File: src/rtl/alu_seq_exec.sv
// alu_seq_exec: multi-cycle ALU execute unit.
//
// Accepts one {ALUOp, a, b} request at a time and returns a registered
// result. Shifts iterate one bit per cycle; every other op (and undefined
// code 15) completes in a single cycle.
//
// Handshake: a request transfers on a rising edge where in_valid & in_ready.
// A result transfers on a rising edge where out_valid & out_ready. in_ready
// is high only in IDLE, out_valid only in DONE, so requests never overlap;
// result/zero/illegal hold until the next result is loaded.
//
// Ports:
//   clk, rst_n        clock, asynchronous active-low reset
//   in_valid/in_ready request handshake
//   ALUOp, a, b       operation code and operands (a[4:0] = shift amount,
//                     b = value being shifted)
//   out_valid/out_ready result handshake
//   result, zero      registered result, (result == 0)
//   illegal           accepted op code was undefined
//   dbg_state         current FSM state (IDLE=0, SHIFT=1, DONE=2)
module alu_seq_exec #(
  parameter int WIDTH = 32
) (
  input  logic             clk,
  input  logic             rst_n,
  input  logic             in_valid,
  output logic             in_ready,
  input  logic [3:0]       ALUOp,
  input  logic [WIDTH-1:0] a,
  input  logic [WIDTH-1:0] b,
  output logic             out_valid,
  input  logic             out_ready,
  output logic [WIDTH-1:0] result,
  output logic             zero,
  output logic             illegal,
  output logic [1:0]       dbg_state
);

  localparam logic [3:0] OP_ADD = 4'd0,  OP_SUB = 4'd1,  OP_AND = 4'd2;
  localparam logic [3:0] OP_OR  = 4'd3,  OP_XOR = 4'd4,  OP_SLL = 4'd5;
  localparam logic [3:0] OP_SRL = 4'd6,  OP_NOR = 4'd7,  OP_SLT = 4'd8;
  localparam logic [3:0] OP_SLE = 4'd9,  OP_SEQ = 4'd10, OP_SNE = 4'd11;
  localparam logic [3:0] OP_SGT = 4'd12, OP_SGE = 4'd13, OP_SRA = 4'd14;

  typedef enum logic [1:0] {
    IDLE  = 2'd0,
    SHIFT = 2'd1,
    DONE  = 2'd2
  } state_t;

  state_t           state, state_nx;
  logic [4:0]       cnt;
  logic [WIDTH-1:0] work;
  logic [3:0]       op_q;

  logic             accept;
  logic             is_shift;
  logic             multi;
  logic [4:0]       amt;
  logic [WIDTH-1:0] alu_res;
  logic             alu_ill;
  logic signed [WIDTH-1:0] sa, sb;

  // One-bit shift step for the three shift flavours.
  function automatic logic [WIDTH-1:0] shift_step(input logic [3:0] op,
                                                  input logic [WIDTH-1:0] v);
    case (op)
      OP_SLL:  shift_step = {v[WIDTH-2:0], 1'b0};
      OP_SRL:  shift_step = {1'b0, v[WIDTH-1:1]};
      default: shift_step = {v[WIDTH-1], v[WIDTH-1:1]};
    endcase
  endfunction

  assign in_ready  = (state == IDLE);
  assign out_valid = (state == DONE);
  assign dbg_state = state;
  assign zero      = (result == '0);

  assign accept   = in_valid & in_ready;
  assign amt      = a[4:0];
  assign is_shift = (ALUOp == OP_SLL) || (ALUOp == OP_SRL) || (ALUOp == OP_SRA);
  // Amounts 0 and 1 finish in the accept cycle; larger amounts iterate.
  assign multi    = is_shift && (amt > 5'd1);
  assign sa       = a;
  assign sb       = b;

  // Single-cycle result computed from the live inputs at acceptance.
  always_comb begin
    alu_res = '0;
    alu_ill = 1'b0;
    case (ALUOp)
      OP_ADD: alu_res = a + b;
      OP_SUB: alu_res = a - b;
      OP_AND: alu_res = a & b;
      OP_OR:  alu_res = a | b;
      OP_XOR: alu_res = a ^ b;
      OP_NOR: alu_res = ~(a | b);
      OP_SLL, OP_SRL, OP_SRA:
        alu_res = (amt == 5'd0) ? b : shift_step(ALUOp, b);
      OP_SLT: alu_res = {{(WIDTH-1){1'b0}}, (sa <  sb)};
      OP_SLE: alu_res = {{(WIDTH-1){1'b0}}, (sa <= sb)};
      OP_SEQ: alu_res = {{(WIDTH-1){1'b0}}, (a == b)};
      OP_SNE: alu_res = {{(WIDTH-1){1'b0}}, (a != b)};
      OP_SGT: alu_res = {{(WIDTH-1){1'b0}}, (sa >  sb)};
      OP_SGE: alu_res = {{(WIDTH-1){1'b0}}, (sa >= sb)};
      default: alu_ill = 1'b1;
    endcase
  end

  // Next-state logic.
  always_comb begin
    state_nx = state;
    case (state)
      IDLE:    if (accept) state_nx = multi ? SHIFT : DONE;
      SHIFT:   if (cnt == 5'd1) state_nx = DONE;
      DONE:    if (out_ready) state_nx = IDLE;
      default: state_nx = IDLE;
    endcase
  end

  always_ff @(posedge clk or negedge rst_n) begin
    if (!rst_n) state <= IDLE;
    else        state <= state_nx;
  end

  // Datapath. The accept edge already performs the first shift step, so
  // SHIFT runs amt-1 cycles and a shift by N reports out_valid N cycles
  // after acceptance, the same cadence as a single-cycle op for N = 1.
  always_ff @(posedge clk or negedge rst_n) begin
    if (!rst_n) begin
      cnt     <= '0;
      work    <= '0;
      op_q    <= '0;
      result  <= '0;
      illegal <= 1'b0;
    end else begin
      case (state)
        IDLE: begin
          if (accept) begin
            op_q <= ALUOp;
            if (multi) begin
              work <= shift_step(ALUOp, b);
              cnt  <= amt - 5'd1;
            end else begin
              result  <= alu_res;
              illegal <= alu_ill;
            end
          end
        end
        SHIFT: begin
          work <= shift_step(op_q, work);
          cnt  <= cnt - 5'd1;
          if (cnt == 5'd1) begin
            result  <= shift_step(op_q, work);
            illegal <= 1'b0;
          end
        end
        default: ;
      endcase
    end
  end

endmodule

File: config.mk
export PLATFORM = ihp-sg13g2
export DESIGN_NAME = alu_seq_exec
export DESIGN_NICKNAME = d
export VERILOG_FILES = /design/src/rtl/alu_seq_exec.sv
export SDC_FILE = /design/constraint.sdc
export NUM_CORES = 1
export LEC_CHECK = 0
export BUFFER_PORTS_ARGS = -buffer_cell sg13g2_buf_2
export CAP_MARGIN = 0
export CELL_PAD_IN_SITES_DETAIL_PLACEMENT = 1
export CELL_PAD_IN_SITES_GLOBAL_PLACEMENT = 2
export CORE_UTILIZATION = 37
export CTS_CLUSTER_DIAMETER = 150
export DETAILED_ROUTE_END_ITERATION = 8
export PLACE_DENSITY_LB_ADDON = 0.05
export SLEW_MARGIN = 20
export SYNTH_ARGS = -nofsm -noshare
export SYNTH_HDL_FRONTEND = slang
export SYNTH_SLANG_ARGS = --single-unit
File: constraint.sdc
create_clock -name clk -period 3.31 [get_ports clk]
set_input_delay 0.8275 -clock clk [delete_from_list [all_inputs] [get_ports clk]]
set_output_delay 0.8275 -clock clk [all_outputs]
set_load 0.005 [all_outputs]
==> results of run 1 <==
worst min-delay path, cell delays in order, from the launching register on:
cell,delay (ns)
dfrbpq_1,0.18
nand2_1,0.04
o21ai_1,0.04
worst max path at each step:
stage          start         end  slack [ns]  cells after the start
6_report       a[10]   result[0]        0.41                     13
5_1_grt        a[10]   result[0]        0.19                     13
4_1_cts        a[10]   result[0]        0.45                     13
3_5_place_dp   a[10]   result[0]        0.15                     13
3_3_place_gp   a[10]   result[0]        0.16                     13
2_1_floorplan   b[7]  result[23]        0.61                     16
power by group:
group | switching [uW] | total, uW | internal, uW
sequential | 267 | 2090 | 1820
combinational | 975 | 1560 | 589
clock | 338 | 1070 | 727
total | 1580 | 4720 | 3140
metal layers:
metal	global-route usage [%]	share of wire (%)	vias up
Metal3	22.6	50	334
Metal2	27.6	47	6469
Metal5	0	0.051	-
Metal1	-	-	6551
Metal4	0.316	3.3	7
area by class of cell:
class                      instances  area, um2  area share [%]
timing repair buffer             341       2790            13.1
clock buffer                      17        749            3.51
multi-input combinational       1435      13700            64.1
sequential                        76       3720            17.4
inverter                          67        367            1.72
clock inverter                     4       21.8           0.102
cells by family (layout without fill, tap and decap cells):
logic type	count (synthesis)	count (layout)	synth area share, %
AOI/OAI and AO/OA	568	568	28.1
and+or+nand+nor	770	770	33.3
muxes	40	40	3.67
buffers and inverters	290	429	11.9
DFF	76	76	18.8
xor gates and xnor gates	57	57	4.19
state kept, by name, summed over array words and instances, names as in the netlist:
name	cells
cnt	5
result	32
illegal	1
op_q	4
dbg_state	2
work	32
layout by cell type, fill, tap and decap left out, types with 25 or more instances in the layout:
cell / count
a21o_1: 25
a21oi_1: 137
a221oi_1: 36
a22oi_1: 58
buf_1: 202
buf_2: 132
dfrbpq_1: 76
inv_1: 70
mux2_1: 40
nand2_1: 250
nand3_1: 87
nor2_1: 172
nor2b_1: 31
nor3_1: 56
nor4_1: 29
o21ai_1: 309
or2_1: 28
xnor2_1: 39
metrics by stage:
stage	power [uW]	hold slack, ns	cells
final	4720	0.294	1940
after global routing	4990	0.307	1940
after CTS	4730	0.298	1940
after detailed placement	3660	0.277	1919
after global placement	3620	0.273	1919
after floorplan	2970	0.260	1801
==> results.toml, run 1 <==
[worst_setup_path]
rr_startpoint = "op_q[2]"
critPathMostFrequentCell = "a221oi_1"
worstSetupEndpointType = "flop"
cp_cell_sequence = "buf_2 > buf_1 > xnor2_1 > nand4_1 > nor3_1 > o21ai_1 > and2_1 > nor3_2 > nor4_2 > a221oi_1 > nand3b_1 > mux2_1 > a221oi_1"
path_buf_inv = 2
cp_max_fo = 5
critPathTopFamily = "simple AND/OR/NAND/NOR gates"
critical_path_class = "input port to flop"
r2r_cells = 10
slowest_delay_ns = 0.26
r2r_end = "result[23]"
crit_slowest_cell = "nand4_1"
timing.reg2reg.setup_slack_ns = 1.47
critical_path_arrival_ns = 3.05
critPathRequiredTime_ns = 3.46
critPathLaunchType = "input port"

[worst_hold_path]
hold-path-cell-count = 2
hold_end = "illegal"
hp-start = "illegal"
hold_class = "flop to flop"

[cts]
cts_tree = "built"
cts.hold.buffers_added = 0
clock_latency_ns = 0.30
cts_made_buffers = 17
cts_setup_buffers = 0
clock-root-buffer = "buf_8"
clk_pin_slew_ns = 0.03
ctsResizeCount = 0
cts_buffer_depth = 2
cts.sinks = 76
htreeDepth = 4

[synthesis]
yosysMostFrequentCell = "o21ai_1"
ys_top_cells_by_count = "o21ai_1 (309), nand2_1 (250), nor2_1 (172)"
yosysTopAreaCellShare_pct = 18.8
syn_inst = 1801
ys_top_cells_by_area = "dfrbpq_1 (19%), o21ai_1 (14%), nand2_1 (9.2%)"
synth_warnings = 1
yosys.area.top_type = "dfrbpq_1"
ys_seq_elements = 76
synth_area_per_cell_um2 = 11.0
ys_seq_area_share_pct = 18.8
synth_flop_cell = "dfrbpq_1"
syn_nets = 1873
synth.distinct_cells = 36
syn_area_um2 = 19800

[drt]
drt-metal2-wl_um = 32100
antenna_left = 0
firstDrtPassIters = 4
route.metal3.wl_um = 34400
wl_metal4_um = 2250
wl_per_cell_um = 35.5
viasPerCell = 6.89
drc_errors = 0
vias = 13361
drt_iter0_drc = 749
routed_wl_um = 68800

[global_routing]
grt_max_degree = 17
track_usage_pct = 12.5
overflow = 0
grt_pass1_wl_um = 101000
first_global_vias = 13675
antenna_found_initial = 0

[final_layout]
antennaDiodeCount = 0
area_growth_pct = 7.97
final_area_um2 = 21300
drive_above_1_share_pct = 8.97
final_util_pct = 40.8
fill_cells = 4138
final_nets = 2010

[sta]
rsz0062_at_grt = "no"
fmax_mhz = 345
fanout_violations = 1
tightest_slew_ns = 0.560
finalSetupViolations = 0
final.setup.worst_slack_ns = 0.415
fin_crit_sh_pct = 87.5
slew_violations = 0
clock-skew-final_ns = 0.00949
max-slew-margin-rel_pct = 77.7
fin_tns_setup_ns = 0
final.min_clock_period_ns = 2.90
hold_viol = 0

[placement]
place_area_um2 = 20600
gp_congestion = 0.500
dp_hpwl_um = 57400
portBuffers = 109
place_ws_ns = 0.151

[power_and_ir_drop]
pwr_density_cell_nw_per_um2 = 221
vdd_drop_max_uv = 7150
p_leak_uw = 1.83

[die]
num_tap_cells = 0
core_um2 = 52400
dieArea_um2 = 70800
die_x_um = 266
num_rows = 60
io_pins = 110
initial_core_util_pct = 37.8
chipHeight_um = 266

[run]
cap_violations = 0

[status]
violations = "fanout limit"
outcome = "complete, but fails checks"
Note: power is estimated with default switching activity, not from simulation.
==> run 2, diff against run 1 <==
--- a/config.mk
+++ b/config.mk
@@ -7,9 +7,7 @@
 export LEC_CHECK = 0
 export BUFFER_PORTS_ARGS = -buffer_cell sg13g2_buf_2
 export CAP_MARGIN = 0
-export CELL_PAD_IN_SITES_DETAIL_PLACEMENT = 1
-export CELL_PAD_IN_SITES_GLOBAL_PLACEMENT = 2
-export CORE_UTILIZATION = 37
+export CORE_UTILIZATION = 63
 export CTS_CLUSTER_DIAMETER = 150
 export DETAILED_ROUTE_END_ITERATION = 8
 export PLACE_DENSITY_LB_ADDON = 0.05
==> constraint.sdc (replaced) <==
create_clock -name clk -period 3.31 [get_ports clk]
set_input_delay 0.8275 -clock clk [delete_from_list [all_inputs] [get_ports clk]]
set_output_delay 0.8275 -clock clk [all_outputs]
set_load 0.05 [all_outputs]
==> run 2 against run 1 <==
Compared with the run above:
- the flow still finishes with violations (fanout limit)
- hold slack barely moved
- worst setup slack gained 0.080 ns
- first-iteration DRC count increased by 69%
- fmax up 2.8%
- clock power about the same
- clock skew up 0.0082 ns
- clock-buffer cell count is the same
- combinational power increased by 17%
- critical path depth did not move
- sequential share of layout area up 0.12 points
- sequential cell count is the same
- via count is 3.4% higher
- largest power group unchanged
==> results.toml, run 2 (same netlist as run 1, synthesis figures left out) <==
[status]
outcome = "complete, but fails checks"
violations = "fanout limit"

[drt]
antenna_left = 0
vias = 13815
viasPerCell = 7.16
routed_wl_um = 57000
wl_per_cell_um = 29.6
drt_iter0_drc = 1263
drc_errors = 0
firstDrtPassIters = 6

[final_layout]
antennaDiodeCount = 0
drive_above_1_share_pct = 8.13
area_growth_pct = 7.24
mostFrequentLayoutCells = "o21ai_1 (309), nand2_1 (250), buf_1 (209), nor2_1 (172), a21oi_1 (137)"
final_common_cell = "o21ai_1"
final_nets = 2000
reg.largest.list = "result (32), work (32), cnt (5)"
fill_cells = 1749

[global_routing]
grt_max_degree = 17
overflow = 0
antenna_found_initial = 0
first_global_vias = 12785
track_usage_pct = 16.4
grt_pass1_wl_um = 86000

[sta]
hold_viol = 0
slew_violations = 0
max-slew-margin-rel_pct = 74.3
holdWs_ns = 0.294
rsz0062_at_grt = "no"
final.min_clock_period_ns = 2.82
tightest_slew_ns = 0.645
fin_crit_sh_pct = 85.1
fin_tns_setup_ns = 0
fanout_violations = 1
fmax_mhz = 355
clock-skew-final_ns = 0.0177
finalSetupViolations = 0

[cts]
clock_latency_ns = 0.30
cts.sinks = 76
cts.hold.buffers_added = 0
clk_pin_slew_ns = 0.03
clock-root-buffer = "buf_8"
cts_buffer_depth = 2
htreeDepth = 4
cts_made_buffers = 17
cts_setup_buffers = 0
cts_tree = "built"
ctsResizeCount = 0

[power_and_ir_drop]
pwr_density_cell_nw_per_um2 = 234
p_leak_uw = 0.674
vdd_drop_max_uv = 6980
power.total_uw = 4960

[die]
num_tap_cells = 0
initial_core_util_pct = 64.4
core_um2 = 30700
dieArea_um2 = 45000
die_x_um = 212
chipHeight_um = 212
num_rows = 46
io_pins = 110

[run]
cap_violations = 0

[worst_setup_path]
critPathRequiredTime_ns = 3.46
crit_start = "a[0]"
cp_max_fo = 8
critPathLaunchType = "input port"
critical_path_arrival_ns = 2.97
rr_startpoint = "cnt[0]"
worstSetupEndpointType = "flop"
critical_path_class = "input port to flop"

[worst_hold_path]
hp-start = "work[28]"
hold_class = "flop to flop"

[placement]
gp_congestion = 0.576
dp_hpwl_um = 46600
portBuffers = 109
[run 2: through the flow]
step / util (%) / cells / area [um2] / worst slack, ns
3_5_place_dp: 66.5 / 1909 / 20400 / 0.313
4_1_cts: 69.0 / 1930 / 21200 / 0.593
2_1_floorplan: - / 1801 / 19800 / 0.612
6_report: 69.0 / 1930 / 21200 / 0.495
3_3_place_gp: 66.5 / 1909 / 20400 / 0.405
5_1_grt: 69.0 / 1930 / 21200 / 0.389
[run 2: layout make-up]
class	count	area (um2)	area share [%]
clock buffers	17	749	3.53
multi-input cells	1435	13700	64.6
clock inverters	4	21.8	0.103
inverters	67	367	1.73
repair buffers	331	2650	12.5
flip-flops and latches	76	3720	17.6
[run 2: power breakdown]
group	switching (uW)	internal (uW)	total [uW]
registers	265	1820	2080
logic	1240	589	1830
clock network	317	726	1040
[run 2: metal layers]
| metal | global-route usage, % | routed length [um] | vias up |
|---|---|---|---|
| Metal1 | - | - | 6538 |
| Metal2 | 36.9 | 24100 | 6417 |
| Metal3 | 28.4 | 27600 | 817 |
| Metal4 | 1.13 | 4970 | 43 |
| Metal5 | 0.109 | 377 | - |
[run 2: final timing paths]
check	end	depth (start not counted)	slack [ns]
max	result[31]	13	0.49
min	work[28]	2	0.29
max reg2reg	result[22]	9	1.42
min reg2reg	work[28]	2	0.29
max in group asynchronous	result[27]	3	1.91
min in group asynchronous	result[6]	1	0.80
[run 2: worst max-delay path: stages]
cell and delay, ns:
buf_2 0.09, buf_2 0.13, a21o_1 0.15, a221oi_1 0.33
or4_1 0.21, nand4_1 0.12, and4_1 0.15, o21ai_1 0.17
nand3_1 0.21, o21ai_1 0.17, and3_1 0.15, o21ai_1 0.08
a221oi_1 0.18
==> run 3, diff against run 2 <==
--- a/config.mk
+++ b/config.mk
@@ -7,9 +7,10 @@
 export LEC_CHECK = 0
 export BUFFER_PORTS_ARGS = -buffer_cell sg13g2_buf_2
 export CAP_MARGIN = 0
-export CORE_UTILIZATION = 63
+export CORE_UTILIZATION = 30
 export CTS_CLUSTER_DIAMETER = 150
 export DETAILED_ROUTE_END_ITERATION = 8
+export GPL_TIMING_DRIVEN = 0
 export PLACE_DENSITY_LB_ADDON = 0.05
 export SLEW_MARGIN = 20
 export SYNTH_ARGS = -nofsm -noshare
==> run 3 against run 2 <==
Compared with the run above:
- the flow still finishes with violations (fanout limit)
- worst setup slack worse by 0.42 ns
- register-to-register slack got worse by 0.76 ns
- core utilization shrank 35 points
- clock-buffer cell count unchanged
- clock skew shrank 0.012 ns
- largest power group unchanged
- power up 4.5%
- combinational power up 13%
- fmax is 13% lower
- cell area increased by 5.5%
==> results.toml, run 3 (same netlist as run 1, synthesis figures left out) <==
[status]
outcome = "complete, but fails checks"
violations = "fanout limit"

[drt]
drc_errors = 0
drt-metal2-wl_um = 38300
viasPerCell = 7.10
route.metal3.wl_um = 41200
wl_metal4_um = 7210
routed_wl_um = 86900
firstDrtPassIters = 5
antenna_left = 0
vias = 14493
wl_per_cell_um = 42.6
drt_iter0_drc = 1218

[worst_setup_path]
path_buf_inv = 9
cp_cell_sequence = "buf_2 > inv_1 > buf_2 > nor4_2 > buf_2 > buf_2 > buf_2 > buf_2 > buf_2 > buf_2 > mux2_1 > nor2_1 > nor3_1 > nor4_1 > a22oi_1"
cp.depth = 15
endpoint = "result[26]"
r2r_end = "result[14]"
critPathLaunchType = "input port"
rr_startpoint = "dbg_state[0]"
critPathMostFrequentCell = "buf_2"
critPathTopFamily = "buffers and inverters"
critical_path_class = "input port to flop"
slowest_delay_ns = 0.31
cp_max_fo = 8
timing.reg2reg.setup_slack_ns = 0.66
critical_path_arrival_ns = 3.40
crit_start = "ALUOp[2]"
r2r_cells = 10
critPathRequiredTime_ns = 3.47
crit_slowest_cell = "nor4_1"
worstSetupEndpointType = "flop"

[die]
io_pins = 110
core_um2 = 64900
dieArea_um2 = 85100
num_tap_cells = 0
chipHeight_um = 292
num_rows = 67
die_x_um = 292
initial_core_util_pct = 30.5

[sta]
final.min_clock_period_ns = 3.24
clock-skew-final_ns = 0.00566
rsz0062_at_grt = "no"
final.setup.worst_slack_ns = 0.0730
fin_crit_sh_pct = 97.8
tightest_slew_ns = 0.605
finalSetupViolations = 0
fmax_mhz = 309
slew_violations = 0
fanout_violations = 1
fin_tns_setup_ns = 0
max-slew-margin-rel_pct = 75.9
hold_viol = 0

[final_layout]
final_nets = 2111
final_common_cell = "o21ai_1"
area_growth_pct = 13.1
final_area_um2 = 22400
reg.largest.list = "result (32), work (32), cnt (5)"
drive_above_1_share_pct = 8.77
fill_cells = 4648
final_util_pct = 34.5
mostFrequentLayoutCells = "o21ai_1 (309), buf_1 (305), nand2_1 (250), nor2_1 (172), a21oi_1 (136)"
antennaDiodeCount = 0

[power_and_ir_drop]
vdd_drop_max_uv = 6800
seq_power_share_pct = 39.8
power.total_uw = 5180
switching_share_pct = 38.4
p_sw_uw = 1990
power.share.clock_pct = 20.4
p_int_uw = 3190
pwr_density_cell_nw_per_um2 = 232
combPwrFrac_pct = 39.8
p_leak_uw = 2.70

[placement]
place_area_um2 = 21400
dp_hpwl_um = 73100
place_ws_ns = -0.796
portBuffers = 55
gp_congestion = 0.518

[cts]
cts_made_buffers = 17
cts.hold.buffers_added = 0
cts_tree = "built"
clock_latency_ns = 0.30
htreeDepth = 4
cts.sinks = 76
cts_buffer_depth = 2
clock-root-buffer = "buf_8"
clk_pin_slew_ns = 0.03

[global_routing]
grt_pass1_wl_um = 120000
overflow = 0
track_usage_pct = 13.1
first_global_vias = 14120
antenna_found_initial = 0
grt_max_degree = 17

[run]
cap_violations = 0

[worst_hold_path]
hp-start = "op_q[2]"
hold_class = "flop to flop"
run 3: cell count changes in the layout (fill, tap and decap cells not counted), sizes merged:
cell / previous run / this run
buf: 348 / 459
run 3: cell type report:
class | count | area (um2) | share of cell area (%)
multi-input combinational | 1435 | 13800 | 61.5
sequential | 76 | 3720 | 16.6
buffer | 223 | 1990 | 8.89
timing repair buffer | 219 | 1760 | 7.87
clock buffer | 17 | 749 | 3.35
inverter | 67 | 367 | 1.64
clock inverter | 4 | 21.8 | 0.0974
run 3: tightest hold or removal path: cells and delay by family (launching register included):
family | cells | cell delay (ns)
AND/OR/NAND/NOR | 1 | 0.03
AO/OA/AOI/OAI | 1 | 0.04
flip-flops | 1 | 0.17
run 3: how the worst min path moves through the flow:
| stage | to | depth (start not counted) | slack, ns |
|---|---|---|---|
| global placement | op_q[2] | 2 | 0.27 |
| global route | op_q[2] | 2 | 0.31 |
| finish | op_q[2] | 2 | 0.28 |
| detailed placement | op_q[2] | 2 | 0.27 |
| CTS | op_q[2] | 2 | 0.28 |
| floorplan | op_q[2] | 2 | 0.26 |
run 3: per-layer routing:
metal	global-route usage [%]	part of all wire (%)	vias to the layer above
Metal1	-	-	6775
Metal5	0.0729	0.26	-
Metal4	1.82	8.3	24
Metal2	28.9	44	7044
Metal3	22.3	47	650
run 3: repair_timing:
action	in CTS	in global routing
resized for setup	13	17
setup buffers	0	5
setup endpoints to repair	29	29
pin swaps	1	3
hold endpoints to repair	0	0
run 3: per-stage QoR:
stage | hold slack [ns] | std cells
floorplan | 0.260 | 1801
global placement | 0.275 | 1856
global route | 0.310 | 2041
finish | 0.278 | 2041
detailed placement | 0.274 | 2015
CTS | 0.282 | 2036
run 3: power by group through the flow:
stage	Combinational, uW	Clock (uW)	Sequential (uW)
global route	2230	1100	2110
floorplan	1010	0	2270
CTS	2040	1060	2060
detailed placement	2040	0	2070
finish	2060	1060	2060
global placement	1940	0	2070
